$ cat config.mk
export PLATFORM = asap7
export DESIGN_NAME = idmem_bridge
export DESIGN_NICKNAME = d
export VERILOG_FILES = /design/src/rtl/idmem_bridge_pkg.sv /design/src/rtl/idmem_bridge_done.sv /design/src/rtl/idmem_bridge.sv
export SDC_FILE = /design/constraint.sdc
export NUM_CORES = 1
export LEC_CHECK = 0
export CAP_MARGIN = 20
export CORE_ASPECT_RATIO = 0.9
export CORE_UTILIZATION = 40
export CORNER = WC
export CTS_CLUSTER_DIAMETER = 20
export CTS_CLUSTER_SIZE = 14
export DETAILED_ROUTE_END_ITERATION = 8
export DONT_BUFFER_PORTS = 1
export GPL_TIMING_DRIVEN = 0
export PLACE_DENSITY = 0.63
export SLEW_MARGIN = 30
export SYNTH_ARGS = -nofsm -noshare
export SYNTH_HDL_FRONTEND = slang
export SYNTH_SLANG_ARGS = --single-unit
$ cat constraint.sdc
# times in ps, capacitances in fF
create_clock -name clk -period 450 [get_ports clk]
set_clock_uncertainty 10 [all_clocks]
set_input_delay 112.5 -clock clk [delete_from_list [all_inputs] [get_ports clk]]
set_output_delay 112.5 -clock clk [all_outputs]
set_load 1 [all_outputs]
$ cat src/rtl/idmem_bridge_pkg.sv
// Shared types for the fetch/data to sram-like bus bridge.
package idmem_bridge_pkg;

    typedef enum logic [2:0] {
        IDLE,
        D_ADDR,
        D_DATA,
        I_ADDR,
        I_DATA
    } bridge_state_t;

    localparam logic [1:0] SZ_BYTE = 2'd0;
    localparam logic [1:0] SZ_HALF = 2'd1;
    localparam logic [1:0] SZ_WORD = 2'd2;

    // Stall sources handed to the hazard unit.
    typedef struct packed {
        logic imem;
        logic dmem;
    } busy_ok_t;

endpackage

$ cat src/rtl/idmem_bridge_done.sv
// Per-port completion tracker: done flag, returned-data register and the
// same-cycle bypass of the bus response.
module req_done_tracker #(
    parameter int unsigned DATA_W = 32
) (
    input  logic              clk,
    input  logic              resetn,
    input  logic              hold,
    input  logic              clear,
    input  logic              capture,
    input  logic [DATA_W-1:0] bus_rdata,
    output logic              done,
    output logic [DATA_W-1:0] rdata
);

    logic [DATA_W-1:0] rdata_q;

    always_ff @(posedge clk) begin
        if (!resetn) begin
            done    <= 1'b0;
            rdata_q <= '0;
        end else begin
            if (capture) begin
                rdata_q <= bus_rdata;
            end
            // A held stage keeps the completed result until it advances.
            if (clear) begin
                done <= 1'b0;
            end else if (capture) begin
                done <= hold;
            end else if (!hold) begin
                done <= 1'b0;
            end
        end
    end

    assign rdata = capture ? bus_rdata : rdata_q;

endmodule

$ cat src/rtl/idmem_bridge.sv
// Single-outstanding bridge from the F-stage fetch port and M-stage data
// port onto one sram-like bus; data wins arbitration.
module idmem_bridge
    import idmem_bridge_pkg::*;
#(
    parameter int unsigned ADDR_W = 32,
    parameter int unsigned DATA_W = 32
) (
    input  logic              clk,
    input  logic              resetn,
    input  logic              inst_req,
    input  logic [ADDR_W-1:0] inst_addr,
    input  logic              inst_hold,
    input  logic              inst_cancel,
    output logic [DATA_W-1:0] inst_rdata,
    input  logic              data_req,
    input  logic              data_wr,
    input  logic [1:0]        data_size,
    input  logic [ADDR_W-1:0] data_addr,
    input  logic [DATA_W-1:0] data_wdata,
    input  logic              data_hold,
    output logic [DATA_W-1:0] data_rdata,
    output logic              imem_busy,
    output logic              dmem_busy,
    output logic              bus_req,
    output logic              bus_wr,
    output logic [1:0]        bus_size,
    output logic [ADDR_W-1:0] bus_addr,
    output logic [DATA_W-1:0] bus_wdata,
    input  logic              bus_addr_ok,
    input  logic              bus_data_ok,
    input  logic [DATA_W-1:0] bus_rdata
);

    bridge_state_t state;
    logic          stale;
    logic          d_done;
    logic          i_done;
    logic          d_ack;
    logic          i_ack;
    busy_ok_t      busy;

    assign d_ack = (state == D_DATA) && bus_data_ok;
    assign i_ack = (state == I_DATA) && bus_data_ok;

    assign busy.dmem = data_req && !d_done && !d_ack;
    assign busy.imem = inst_req && !i_done && !(i_ack && !stale);
    assign dmem_busy = busy.dmem;
    assign imem_busy = busy.imem;

    always_ff @(posedge clk) begin
        if (!resetn) begin
            state     <= IDLE;
            bus_req   <= 1'b0;
            bus_wr    <= 1'b0;
            bus_size  <= '0;
            bus_addr  <= '0;
            bus_wdata <= '0;
            stale     <= 1'b0;
        end else begin
            case (state)
                IDLE: begin
                    if (data_req && !d_done) begin
                        state     <= D_ADDR;
                        bus_req   <= 1'b1;
                        bus_wr    <= data_wr;
                        bus_size  <= data_size;
                        bus_addr  <= data_addr;
                        bus_wdata <= data_wdata;
                    end else if (inst_req && !i_done) begin
                        state     <= I_ADDR;
                        bus_req   <= 1'b1;
                        bus_wr    <= 1'b0;
                        bus_size  <= SZ_WORD;
                        bus_addr  <= inst_addr;
                        bus_wdata <= '0;
                    end
                end
                D_ADDR: begin
                    if (bus_addr_ok) begin
                        state   <= D_DATA;
                        bus_req <= 1'b0;
                    end
                end
                I_ADDR: begin
                    if (bus_addr_ok) begin
                        state   <= I_DATA;
                        bus_req <= 1'b0;
                    end
                    if (inst_cancel) begin
                        stale <= 1'b1;
                    end
                end
                D_DATA: begin
                    if (bus_data_ok) begin
                        state <= IDLE;
                    end
                end
                I_DATA: begin
                    // The response closing the transaction always drains stale.
                    if (bus_data_ok) begin
                        state <= IDLE;
                        stale <= 1'b0;
                    end else if (inst_cancel) begin
                        stale <= 1'b1;
                    end
                end
                default: state <= IDLE;
            endcase
        end
    end

    req_done_tracker #(.DATA_W(DATA_W)) u_data_done (
        .clk       (clk),
        .resetn    (resetn),
        .hold      (data_hold),
        .clear     (1'b0),
        .capture   (d_ack),
        .bus_rdata (bus_rdata),
        .done      (d_done),
        .rdata     (data_rdata)
    );

    req_done_tracker #(.DATA_W(DATA_W)) u_inst_done (
        .clk       (clk),
        .resetn    (resetn),
        .hold      (inst_hold),
        .clear     (inst_cancel && (state == IDLE)),
        .capture   (i_ack && !stale),
        .bus_rdata (bus_rdata),
        .done      (i_done),
        .rdata     (inst_rdata)
    );

endmodule

==> flow_summary.yaml, run 1 <==
status:
  outcome: "finished, violations left"
  failed_checks: "setup timing"
setup_path:
  worst_path_max_delay_cell: "DFFHQNx1_ASAP7_75t_R"
  rr_endpoint: "bus_wdata[24]"
  rrSetupSlack_ps: 14
  cp.buffers_inverters: 1
  worstReg2RegStart: "state[2]"
  critical_path_peak_fanout: 5
  timing.critical_path.max_delay_family: "simple AND/OR/NAND/NOR gates"
  cp_data_arrival_time_ps: 447
  crit_chain: "NAND2x2 > OR4x2 > BUFx6f > OR2x2 > OA21x2"
  worstSetupStartpointType: "flip-flop"
  cp_slowest_stage_delay_ps: 93
  endpoint_kind: "primary output"
  worst-r2r-cell-count: 8
  cp_data_required_time_ps: 328
  critPathKind: "reg2out"
yosys:
  top_post_synthesis_cells_by_count: "DFFHQNx1_ASAP7_75t_R (138), BUFx2_ASAP7_75t_R (122), INVx1_ASAP7_75t_R (107)"
  combinational_family_with_the_most_area_after_synthesis: "compound AO/OA/AOI/OAI gates"
  post_synthesis_simple_gate_area_fraction_pct: 13.4
  synth_nets: 974
  synth_compound_area_share_pct: 28.5
  netlist-cell-type-count: 31
  adder_cell_share_of_the_synthesized_area_pct: 0
  yosysSeqAreaShare_pct: 39.3
  ys_top_cells_by_area: "DFFHQNx1_ASAP7_75t_R (39%), OA211x2_ASAP7_75t_R (11%), BUFx2_ASAP7_75t_R (8.7%), OA21x2_ASAP7_75t_R (6.6%), AO21x1_ASAP7_75t_R (5.6%)"
  synth_area_um2: 103
  yosysMostFrequentCell: "DFFHQNx1_ASAP7_75t_R"
  synthCells: 834
  ys_ff_latch: 138
  portion_of_synthesized_cell_area_occupied_by_the_leading_cell_type_pct: 39.3
  postSynth.topFlopCell: "DFFHQNx1_ASAP7_75t_R"
  xor_xnor_fraction_of_synth_area_pct: 0.156
  synth_area_leader_cell: "DFFHQNx1_ASAP7_75t_R"
  ys_async_sr_fraction_pct: 0
  synth.yosys.warnings: 1
  avgSynthCellArea_um2: 0.123
timing:
  fin_worst_hold_slack_ps: 8.92
  hold_viol: 0
  max_slew_margin_pct: 71.8
  period_minus_slack_ps: 569
  setup_total_negative_slack_ps: -7451
  timing.final.max_slew_violations: 0
  setup_viol: 66
  fin_crit_sh_pct: 126
  grt_setup_unrepaired: "true"
  final_critical_path_setup_slack_ps: -119
  actual_slew_at_the_worst_max_slew_pin_ps: 90.3
  max_freq_ghz: 1.76
cells_and_area:
  finish.net_count: 1026
  num_antenna_cells: 0
  layout.area.seq_um2: 40.3
  signed_area_change_from_the_synthesized_netlist_to_the_final_layout_pct: 14.7
  nFillCells: 1263
  final_layout_size_suffix_gt1_share_pct: 52.7
  multiInputGateArea_um2: 43.6
global_routing:
  first_pass_grt_wire_length_um: 3610
  grt.overflow.total: 0
  grt_pass1_vias: 6711
  grt_start_max_net_pins: 17
  globalRouteTotalUtil_pct: 8.95
min_path:
  timing.hold.worst.class: "in2reg"
  hold_path_end: "bus_wdata[13]"
  holdPathStages: 2
  hold_path_start: "data_wdata[13]"
clocking:
  ctsHtreeMaxLevel: 4
  clockBufferDepth: 2
  clock_sink_total: 138
  clk_latency_ps: 123
  cts-buffers-inserted: 17
  cts_tree: "done"
  cts_root_buf: "BUFx4_ASAP7_75t_R"
  clk_transition_reported_paths_ps: 25
power_and_ir_drop:
  cellPowerDensity_mw_per_mm2: 7740
  p_int_mw: 0.656
  power.share.sequential_pct: 39.0
  maximum_vdd_drop_mv: 2.79
  total_leakage_power_nw: 1790
  p_switching_mw: 0.253
  power_switching_share_pct: 27.8
  clock_power_share_pct: 34.0
  comb_power_share_pct: 27.0
route:
  ant_nets: 0
  drt-pass1-iter-count: 3
  m3_wirelength_um: 1030
  detailroute.wirelength.m4_um: 347
  post-route-drc-count: 0
  detailedRoute.firstIterationViolations: 107
  wirelength_um: 2480
  avgRoutedWirePerCell_um: 2.45
  vias_per_cell: 7.24
  highest-signal-layer: "M5"
  route.vias.total: 7305
  m2_length_um: 951
placement:
  port_buffers: 0
  placement.setup.worst_slack_ps: -38.8
  gp_congestion: 0.552
  place_hpwl_um: 1820
floorplan:
  die_area_um2: 324
  io_pins: 274
  design.core.area_um2: 250
  floorplan.initialDensity_pct: 41.0
  die_width_um: 18.9
  placementRows: 55
  die_h_um: 17.2
job:
  cap_viol_max_count: 0
-- layout make-up --
type                       count  area share [%]
buffer                       162            13.4
clock buffer                  22            3.91
clock inverter                10            1.66
inverter                     109            4.13
multi-input combinational    426            37.1
sequential                   138            34.2
tap                          110            2.73
timing repair buffer          32            2.86
-- registers in the layout, indices dropped and copies added (netlist names) --
register / flops
bus_addr: 32
bus_req: 1
bus_size: 2
bus_wdata: 32
bus_wr: 1
stale: 1
state: 3
u_data_done.done: 1
u_data_done.rdata_q: 32
u_inst_done.done: 1
u_inst_done.rdata_q: 32
-- metrics by stage --
stage | instances | cell area, µm² | utilization [%] | power (mW)
3_3_place_gp | 944 | 106 | 42.3 | 0.592
3_5_place_dp | 944 | 106 | 42.3 | 0.592
4_1_cts | 1002 | 117 | 46.7 | 0.913
6_report | 1009 | 118 | 47.0 | 0.910
5_1_grt | 1009 | 118 | 47.0 | 0.939
2_1_floorplan | 834 | 103 | - | 0.565
-- logic make-up (layout without fill, tap and decap cells) --
logic type                after synthesis  count (layout)
AOI/OAI and AO/OA                     270             270
xor gates and xnor gates                1               1
buffers and inverters                 271             335
DFF                                   138             138
and+or+nand+nor                       154             155
-- cells in the final DEF, fill, tap and decap left out, types with 2 or more instances in the layout --
cell type and instances:
DFFHQNx1_ASAP7_75t_R 137, BUFx2_ASAP7_75t_R 130, INVx1_ASAP7_75t_R 107, OA211x2_ASAP7_75t_R 98, OA21x2_ASAP7_75t_R 66, AO21x1_ASAP7_75t_R 66, BUFx6f_ASAP7_75t_R 43, AND3x1_ASAP7_75t_R 36
AND2x2_ASAP7_75t_R 36, AO22x1_ASAP7_75t_R 34, NAND2x1_ASAP7_75t_R 33, OR2x2_ASAP7_75t_R 32, BUFx10_ASAP7_75t_R 16, BUFx3_ASAP7_75t_R 9, BUFx12f_ASAP7_75t_R 8, BUFx4f_ASAP7_75t_R 7
NAND2x2_ASAP7_75t_R 5, AOI21x1_ASAP7_75t_R 3, INVx5_ASAP7_75t_R 3, INVx4_ASAP7_75t_R 2, OR3x1_ASAP7_75t_R 2, NOR2x2_ASAP7_75t_R 2, OR4x1_ASAP7_75t_R 2, AND4x1_ASAP7_75t_R 2
INVx6_ASAP7_75t_R 2, CKINVDCx5p33_ASAP7_75t_R 2, BUFx24_ASAP7_75t_R 2, CKINVDCx6p67_ASAP7_75t_R 2
-- metal layers --
metal / track usage (%) / vias to the layer above
M1: - / 2809
M2: 18.9 / 3804
M3: 15.8 / 535
M4: 6.24 / 157
M5: 3.45 / 0
M6: 0 / 0
M7: 0 / -
-- how the worst max path moves through the flow --
stage              from             end  slack, ps  cells past startpoint
3_3_place_gp   state[1]  inst_rdata[24]        -38                      5
5_1_grt        state[0]   inst_rdata[8]       -139                      5
4_1_cts        state[0]   inst_rdata[6]       -125                      5
6_report       state[0]   inst_rdata[6]       -119                      5
3_5_place_dp   state[1]  inst_rdata[24]        -39                      5
2_1_floorplan  state[1]  inst_rdata[19]         -1                      5
-- power by group through the flow --
| stage | sequential [mW] | clock [mW] | combinational (mW) |
|---|---|---|---|
| floorplan | 0.364 | 0 | 0.201 |
| global placement | 0.365 | 0 | 0.227 |
| detailed placement | 0.365 | 0 | 0.227 |
| CTS | 0.355 | 0.313 | 0.245 |
| global route | 0.356 | 0.325 | 0.258 |
| finish | 0.355 | 0.309 | 0.246 |
-- repair_timing --
| action | in CTS | in global routing |
|---|---|---|
| pin swaps | 9 | 19 |
| setup endpoints to repair | 66 | 95 |
| hold buffers | 4 | 6 |
| cloned | 8 | 0 |
| setup buffers | 14 | 2 |
| hold endpoints to repair | 4 | 6 |
| gates resized for setup | 54 | 9 |
No activity file was read; power rests on OpenSTA's default activity.
==> inputs of run 2 (changes only) <==
Settings changed: ABC_AREA from default to 1, CAP_MARGIN 20 to 10.
==> flow_summary.yaml, run 2 <==
power_and_ir_drop:
  power_switching_share_pct: 30.1
  p_switching_mw: 0.258
  cellPowerDensity_mw_per_mm2: 6540
  total_leakage_power_nw: 1900
  comb_power_share_pct: 24.4
  p_int_mw: 0.596
  power.share.sequential_pct: 39.9
  maximum_vdd_drop_mv: 2.63
  clock_power_share_pct: 35.7
global_routing:
  first_pass_grt_wire_length_um: 3720
  grt.overflow.total: 0
  grt_start_max_net_pins: 17
  grt_pass1_vias: 6731
  globalRouteTotalUtil_pct: 9.13
route:
  drt-pass1-iter-count: 2
  wirelength_um: 2530
  post-route-drc-count: 0
  avgRoutedWirePerCell_um: 2.39
  detailedRoute.firstIterationViolations: 159
  vias_per_cell: 6.69
  ant_nets: 0
  route.vias.total: 7102
timing:
  period_minus_slack_ps: 573
  fin_worst_hold_slack_ps: 5.00
  grt_setup_unrepaired: "true"
  final_critical_path_setup_slack_ps: -123
  setup_viol: 66
  hold_viol: 0
  max_slew_margin_pct: 58.5
  max_freq_ghz: 1.75
  timing.final.max_slew_violations: 0
  actual_slew_at_the_worst_max_slew_pin_ps: 133
  fin_crit_sh_pct: 127
setup_path:
  worstSetupStartpointType: "flip-flop"
  cp_data_arrival_time_ps: 450
  cp_data_required_time_ps: 328
  cp_slowest_stage_delay_ps: 80
  critPathMostFrequentCell: "BUFx12f_ASAP7_75t_R"
  critPathKind: "reg2out"
  endpoint_kind: "primary output"
  crit_chain: "BUFx6f > INVx8 > NAND3x2 > NOR2x2 > BUFx12f > BUFx12f > NAND2x2 > AND3x2"
  critical_path_peak_fanout: 5
  worst_path_max_delay_cell: "DFFHQNx1_ASAP7_75t_R"
floorplan:
  die_h_um: 17.3
  io_pins: 274
  die_width_um: 19.0
  design.core.area_um2: 256
  floorplan.initialDensity_pct: 40.5
  die_area_um2: 327
  placementRows: 56
placement:
  port_buffers: 0
  placement.setup.worst_slack_ps: -35.5
  gp_congestion: 0.553
  place_hpwl_um: 1790
  place_inst: 916
  placedInstanceArea_um2: 107
clocking:
  cts-buffers-inserted: 17
  cts_root_buf: "BUFx4_ASAP7_75t_R"
  ctsHtreeMaxLevel: 4
  clock_sink_total: 138
  clockBufferDepth: 2
  cts_tree: "done"
  clk_transition_reported_paths_ps: 24
  clk_latency_ps: 123
cells_and_area:
  signed_area_change_from_the_synthesized_netlist_to_the_final_layout_pct: 26.5
  nFillCells: 1270
  layout_common_cells: "DFFHQNx1_ASAP7_75t_R (138), BUFx2_ASAP7_75t_R (127), INVx1_ASAP7_75t_R (106)"
  num_antenna_cells: 0
  final-instance-count-excl-fill: 1061
  final_core_util_pct: 51.2
  final_design_area_no_fill_um2: 131
  final_layout_size_suffix_gt1_share_pct: 48.3
  finish.net_count: 1076
  final_common_cell: "DFFHQNx1_ASAP7_75t_R"
yosys:
  ys_async_sr_fraction_pct: 0
  yosysMostFrequentCell: "DFFHQNx1_ASAP7_75t_R"
  yosysSeqAreaShare_pct: 38.9
  synth_area_um2: 104
  synthCells: 804
  top_post_synthesis_cells_by_count: "DFFHQNx1_ASAP7_75t_R (138), INVx1_ASAP7_75t_R (106), NAND2x1_ASAP7_75t_R (94)"
  synth_area_leader_cell: "DFFHQNx1_ASAP7_75t_R"
  avgSynthCellArea_um2: 0.129
  ys_top_cells_by_area: "DFFHQNx1_ASAP7_75t_R (39%), NAND2x1_ASAP7_75t_R (7.9%), AOI21x1_ASAP7_75t_R (7.8%), AND2x2_ASAP7_75t_R (7.5%), OA21x2_ASAP7_75t_R (6.7%)"
  synth.yosys.warnings: 1
  synth_nets: 944
  postSynth.topFlopCell: "DFFHQNx1_ASAP7_75t_R"
  ys_ff_latch: 138
  portion_of_synthesized_cell_area_occupied_by_the_leading_cell_type_pct: 38.9
  netlist-cell-type-count: 29
min_path:
  timing.hold.worst.class: "in2reg"
job:
  cap_viol_max_count: 0
status:
  failed_checks: "setup timing"
  outcome: "finished, violations left"
-- run 2: final timing paths --
path                startpoint            end  slack [ps]  depth (start not counted)
setup / recovery      state[2]      imem_busy        -123                          8
hold / removal    data_addr[0]    bus_addr[0]           5                          3
setup reg to reg      state[2]  bus_wdata[14]          16                          9
hold reg to reg    bus_size[1]    bus_size[1]          80                          1
-- run 2: cell families (layout without fill, tap and decap cells) --
logic type / after synthesis / in the layout / share of synthesized area [%]
flops: 138 / 138 / 38.9
compound gates: 246 / 246 / 25.1
simple gates: 251 / 251 / 25.5
buf+inv: 169 / 314 / 10.5
-- run 2: critical path: cells and delay by family, from the launching register on --
kind / cells / cell delay, ps
AND/OR/NAND/NOR: 4 / 127
flip-flops: 1 / 80
buffers and inverters: 4 / 114
-- run 2: per-stage QoR --
| step | setup TNS (ps) | total power, mW |
|---|---|---|
| CTS | -7846 | 0.849 |
| global placement | -876 | 0.529 |
| global route | -8870 | 0.882 |
| finish | -7491 | 0.856 |
| detailed placement | -933 | 0.529 |
| floorplan | 0 | 0.506 |
-- run 2: routing by layer --
| metal | GRT usage, % | vias to the layer above | wire [µm] |
|---|---|---|---|
| M2 | 19.8 | 3687 | 950 |
| M6 | 0 | 0 | 0 |
| M4 | 6.74 | 144 | 379 |
| M5 | 2.65 | 0 | 121 |
| M3 | 16.0 | 489 | 1080 |
| M7 | 0 | - | 0 |
| M1 | - | 2782 | - |
-- run 2: layout make-up --
type | instances | area, µm² | area share, %
Buffer | 58 | 6.95 | 5.31
Inverter | 110 | 5.00 | 3.82
Multi-Input combinational cell | 497 | 58.6 | 44.8
Clock buffer | 20 | 4.36 | 3.33
Sequential cell | 138 | 40.2 | 30.7
Tap cell | 112 | 3.27 | 2.50
Clock inverter | 12 | 1.84 | 1.40
Timing Repair Buffer | 114 | 10.6 | 8.11
-- run 2: power groups by stage --
| stage | clock network, mW | logic (mW) | registers (mW) |
|---|---|---|---|
| floorplan | 0 | 0.156 | 0.350 |
| global placement | 0 | 0.177 | 0.351 |
| detailed placement | 0 | 0.177 | 0.352 |
| CTS | 0.308 | 0.199 | 0.342 |
| global route | 0.318 | 0.221 | 0.343 |
| finish | 0.305 | 0.209 | 0.342 |
-- run 2: what timing repair did --
item                                   CTS  global route
endpoints found under the hold margin   39            25
gates cloned                             9             3
hold buffers                            39            29
setup buffers                           18            18
resized for setup                      103            40
setup endpoints to repair               66            98
pin swaps                               19            22
==> inputs of run 3 (changes only) <==
Settings changed: ABC_CLOCK_PERIOD_IN_PS from default to 450, TNS_END_PERCENT from default to 5.
==> flow_summary.yaml, run 3 (synthesized netlist as in run 2, its figures left out) <==
clocking:
  clockBufferDepth: 2
  clk_transition_reported_paths_ps: 24
  clk_latency_ps: 123
  cts_tree: "done"
  cts-buffers-inserted: 17
  cts_root_buf: "BUFx4_ASAP7_75t_R"
  clock_sink_total: 138
  ctsHtreeMaxLevel: 4
setup_path:
  cp_data_arrival_time_ps: 459
  timing.critical_path.max_delay_family: "buffers and inverters"
  critical_path_peak_fanout: 6
  cp_data_required_time_ps: 328
  cp.depth: 9
  critPathMostFrequentCell: "BUFx12f_ASAP7_75t_R"
  worst_path_max_delay_cell: "DFFHQNx1_ASAP7_75t_R"
  worstSetupStartpointType: "flip-flop"
  rrSetupSlack_ps: 10
  cp_slowest_stage_delay_ps: 81
  cp.buffers_inverters: 5
  worstReg2RegStart: "state[2]"
  endpoint_kind: "primary output"
  crit_chain: "BUFx6f > BUFx6f > NAND3x2 > NOR2x2 > BUFx12f > BUFx12f > BUFx12f > NAND2x2 > OAI21x1"
  crit_start: "state[2]"
  worst-r2r-cell-count: 9
  critPathKind: "reg2out"
global_routing:
  grt.overflow.total: 0
  grt_pass1_vias: 6542
  first_pass_grt_wire_length_um: 3630
  globalRouteTotalUtil_pct: 8.89
  grt_start_max_net_pins: 17
cells_and_area:
  final-instance-count-excl-fill: 1040
  final_layout_size_suffix_gt1_share_pct: 44.0
  num_antenna_cells: 0
  nFillCells: 1307
  final_common_cell: "DFFHQNx1_ASAP7_75t_R"
  finish.net_count: 1055
  final_core_util_pct: 49.1
  layout.area.seq_um2: 40.2
  signed_area_change_from_the_synthesized_netlist_to_the_final_layout_pct: 21.1
  multiInputGateArea_um2: 56.5
  layout_common_cells: "DFFHQNx1_ASAP7_75t_R (138), BUFx2_ASAP7_75t_R (117), INVx1_ASAP7_75t_R (106)"
min_path:
  holdPathStages: 3
  timing.hold.worst.class: "in2reg"
  hold_path_start: "data_addr[0]"
timing:
  max_freq_ghz: 1.72
  fin_crit_sh_pct: 129
  actual_slew_at_the_worst_max_slew_pin_ps: 144
  period_minus_slack_ps: 582
  max_slew_margin_pct: 55.1
  final_critical_path_setup_slack_ps: -132
  grt_setup_unrepaired: "true"
  hold_viol: 0
  timing.final.max_slew_violations: 0
  setup_viol: 66
route:
  wirelength_um: 2470
  route.vias.total: 7018
  m2_length_um: 943
  detailroute.wirelength.m4_um: 373
  detailedRoute.firstIterationViolations: 152
  avgRoutedWirePerCell_um: 2.37
  ant_nets: 0
  post-route-drc-count: 0
  drt-pass1-iter-count: 4
  m3_wirelength_um: 1030
  vias_per_cell: 6.75
floorplan:
  io_pins: 274
  floorplan.initialDensity_pct: 40.5
  die_h_um: 17.3
  die_area_um2: 327
  placementRows: 56
  die_width_um: 19.0
  design.core.area_um2: 256
power_and_ir_drop:
  clock_power_share_pct: 36.1
  power.share.sequential_pct: 40.5
  total_leakage_power_nw: 1750
  p_switching_mw: 0.253
  maximum_vdd_drop_mv: 2.38
  comb_power_share_pct: 23.4
  cellPowerDensity_mw_per_mm2: 6730
  power_switching_share_pct: 30.0
  p_int_mw: 0.590
placement:
  place_hpwl_um: 1790
  port_buffers: 0
  gp_congestion: 0.553
  place_inst: 916
status:
  failed_checks: "setup timing"
  outcome: "finished, violations left"
job:
  cap_viol_max_count: 0
==> run 3: cell types whose count changed in the layout (fill, tap and decap cells not counted), sizes merged <==
cell and change:
BUF -21
==> run 3: power by group through the flow <==
stage	Clock, mW	Combinational [mW]	Sequential [mW]
after CTS	0.308	0.190	0.342
final	0.305	0.198	0.342
after global routing	0.318	0.209	0.343
after detailed placement	0	0.177	0.352
after floorplan	0	0.156	0.350
after global placement	0	0.177	0.351
==> run 3: worst paths after layout <==
| path | endpoint |
|---|---|
| setup / recovery | data_rdata[21] |
| hold / removal | bus_addr[0] |
| setup reg to reg | bus_wdata[23] |
| hold reg to reg | bus_size[1] |
==> run 3: what timing repair did <==
| action | CTS | global route |
|---|---|---|
| pin swaps | 4 | 11 |
| setup endpoints to repair | 66 | 98 |
| hold buffers | 39 | 29 |
| gates cloned | 1 | 1 |
| gates resized for setup | 46 | 31 |
| setup buffers | 8 | 14 |
| endpoints found under the hold margin | 39 | 25 |
==> run 3: cell type report <==
cell class | instances | area share, %
flip-flops and latches | 138 | 32.1
clock buffers | 20 | 3.48
inverters | 110 | 3.99
clock inverters | 12 | 1.47
repair buffers | 92 | 5.86
multi-input cells | 497 | 45.0
plain buffers | 59 | 5.48
well taps | 112 | 2.60
==> run 3: stage by stage <==
stage | power [mW] | setup TNS, ps | hold WS, ps | setup slack (ps) | area, µm²
after floorplan | 0.506 | 0 | 73.4 | 4.67 | 104
after global placement | 0.529 | -876 | 77.2 | -35.0 | 107
after detailed placement | 0.529 | -933 | 77.1 | -35.5 | 107
after CTS | 0.839 | -8019 | 0.174 | -130 | 121
after global routing | 0.870 | -9452 | -1.49 | -151 | 125
final | 0.844 | -8080 | 4.78 | -132 | 125
==> run 3: worst register-to-register path, stage by stage, from the launching register on <==
cell                  delay, ps
DFFHQNx1_ASAP7_75t_R         81
BUFx6f_ASAP7_75t_R           38
BUFx6f_ASAP7_75t_R           29
BUFx2_ASAP7_75t_R            29
BUFx2_ASAP7_75t_R            39
NAND3x1_ASAP7_75t_R          40
NOR2x2_ASAP7_75t_R           42
BUFx3_ASAP7_75t_R            53
AND2x2_ASAP7_75t_R           36
OA21x2_ASAP7_75t_R           35
==> run 3: per-layer routing <==
metal,GRT usage [%],share of wire (%),up-vias
M2,19.6,38,3654
M7,0,0,-
M3,15.2,42,472
M5,2.70,5.0,0
M1,-,-,2748
M6,0,0,0
M4,6.62,15,144
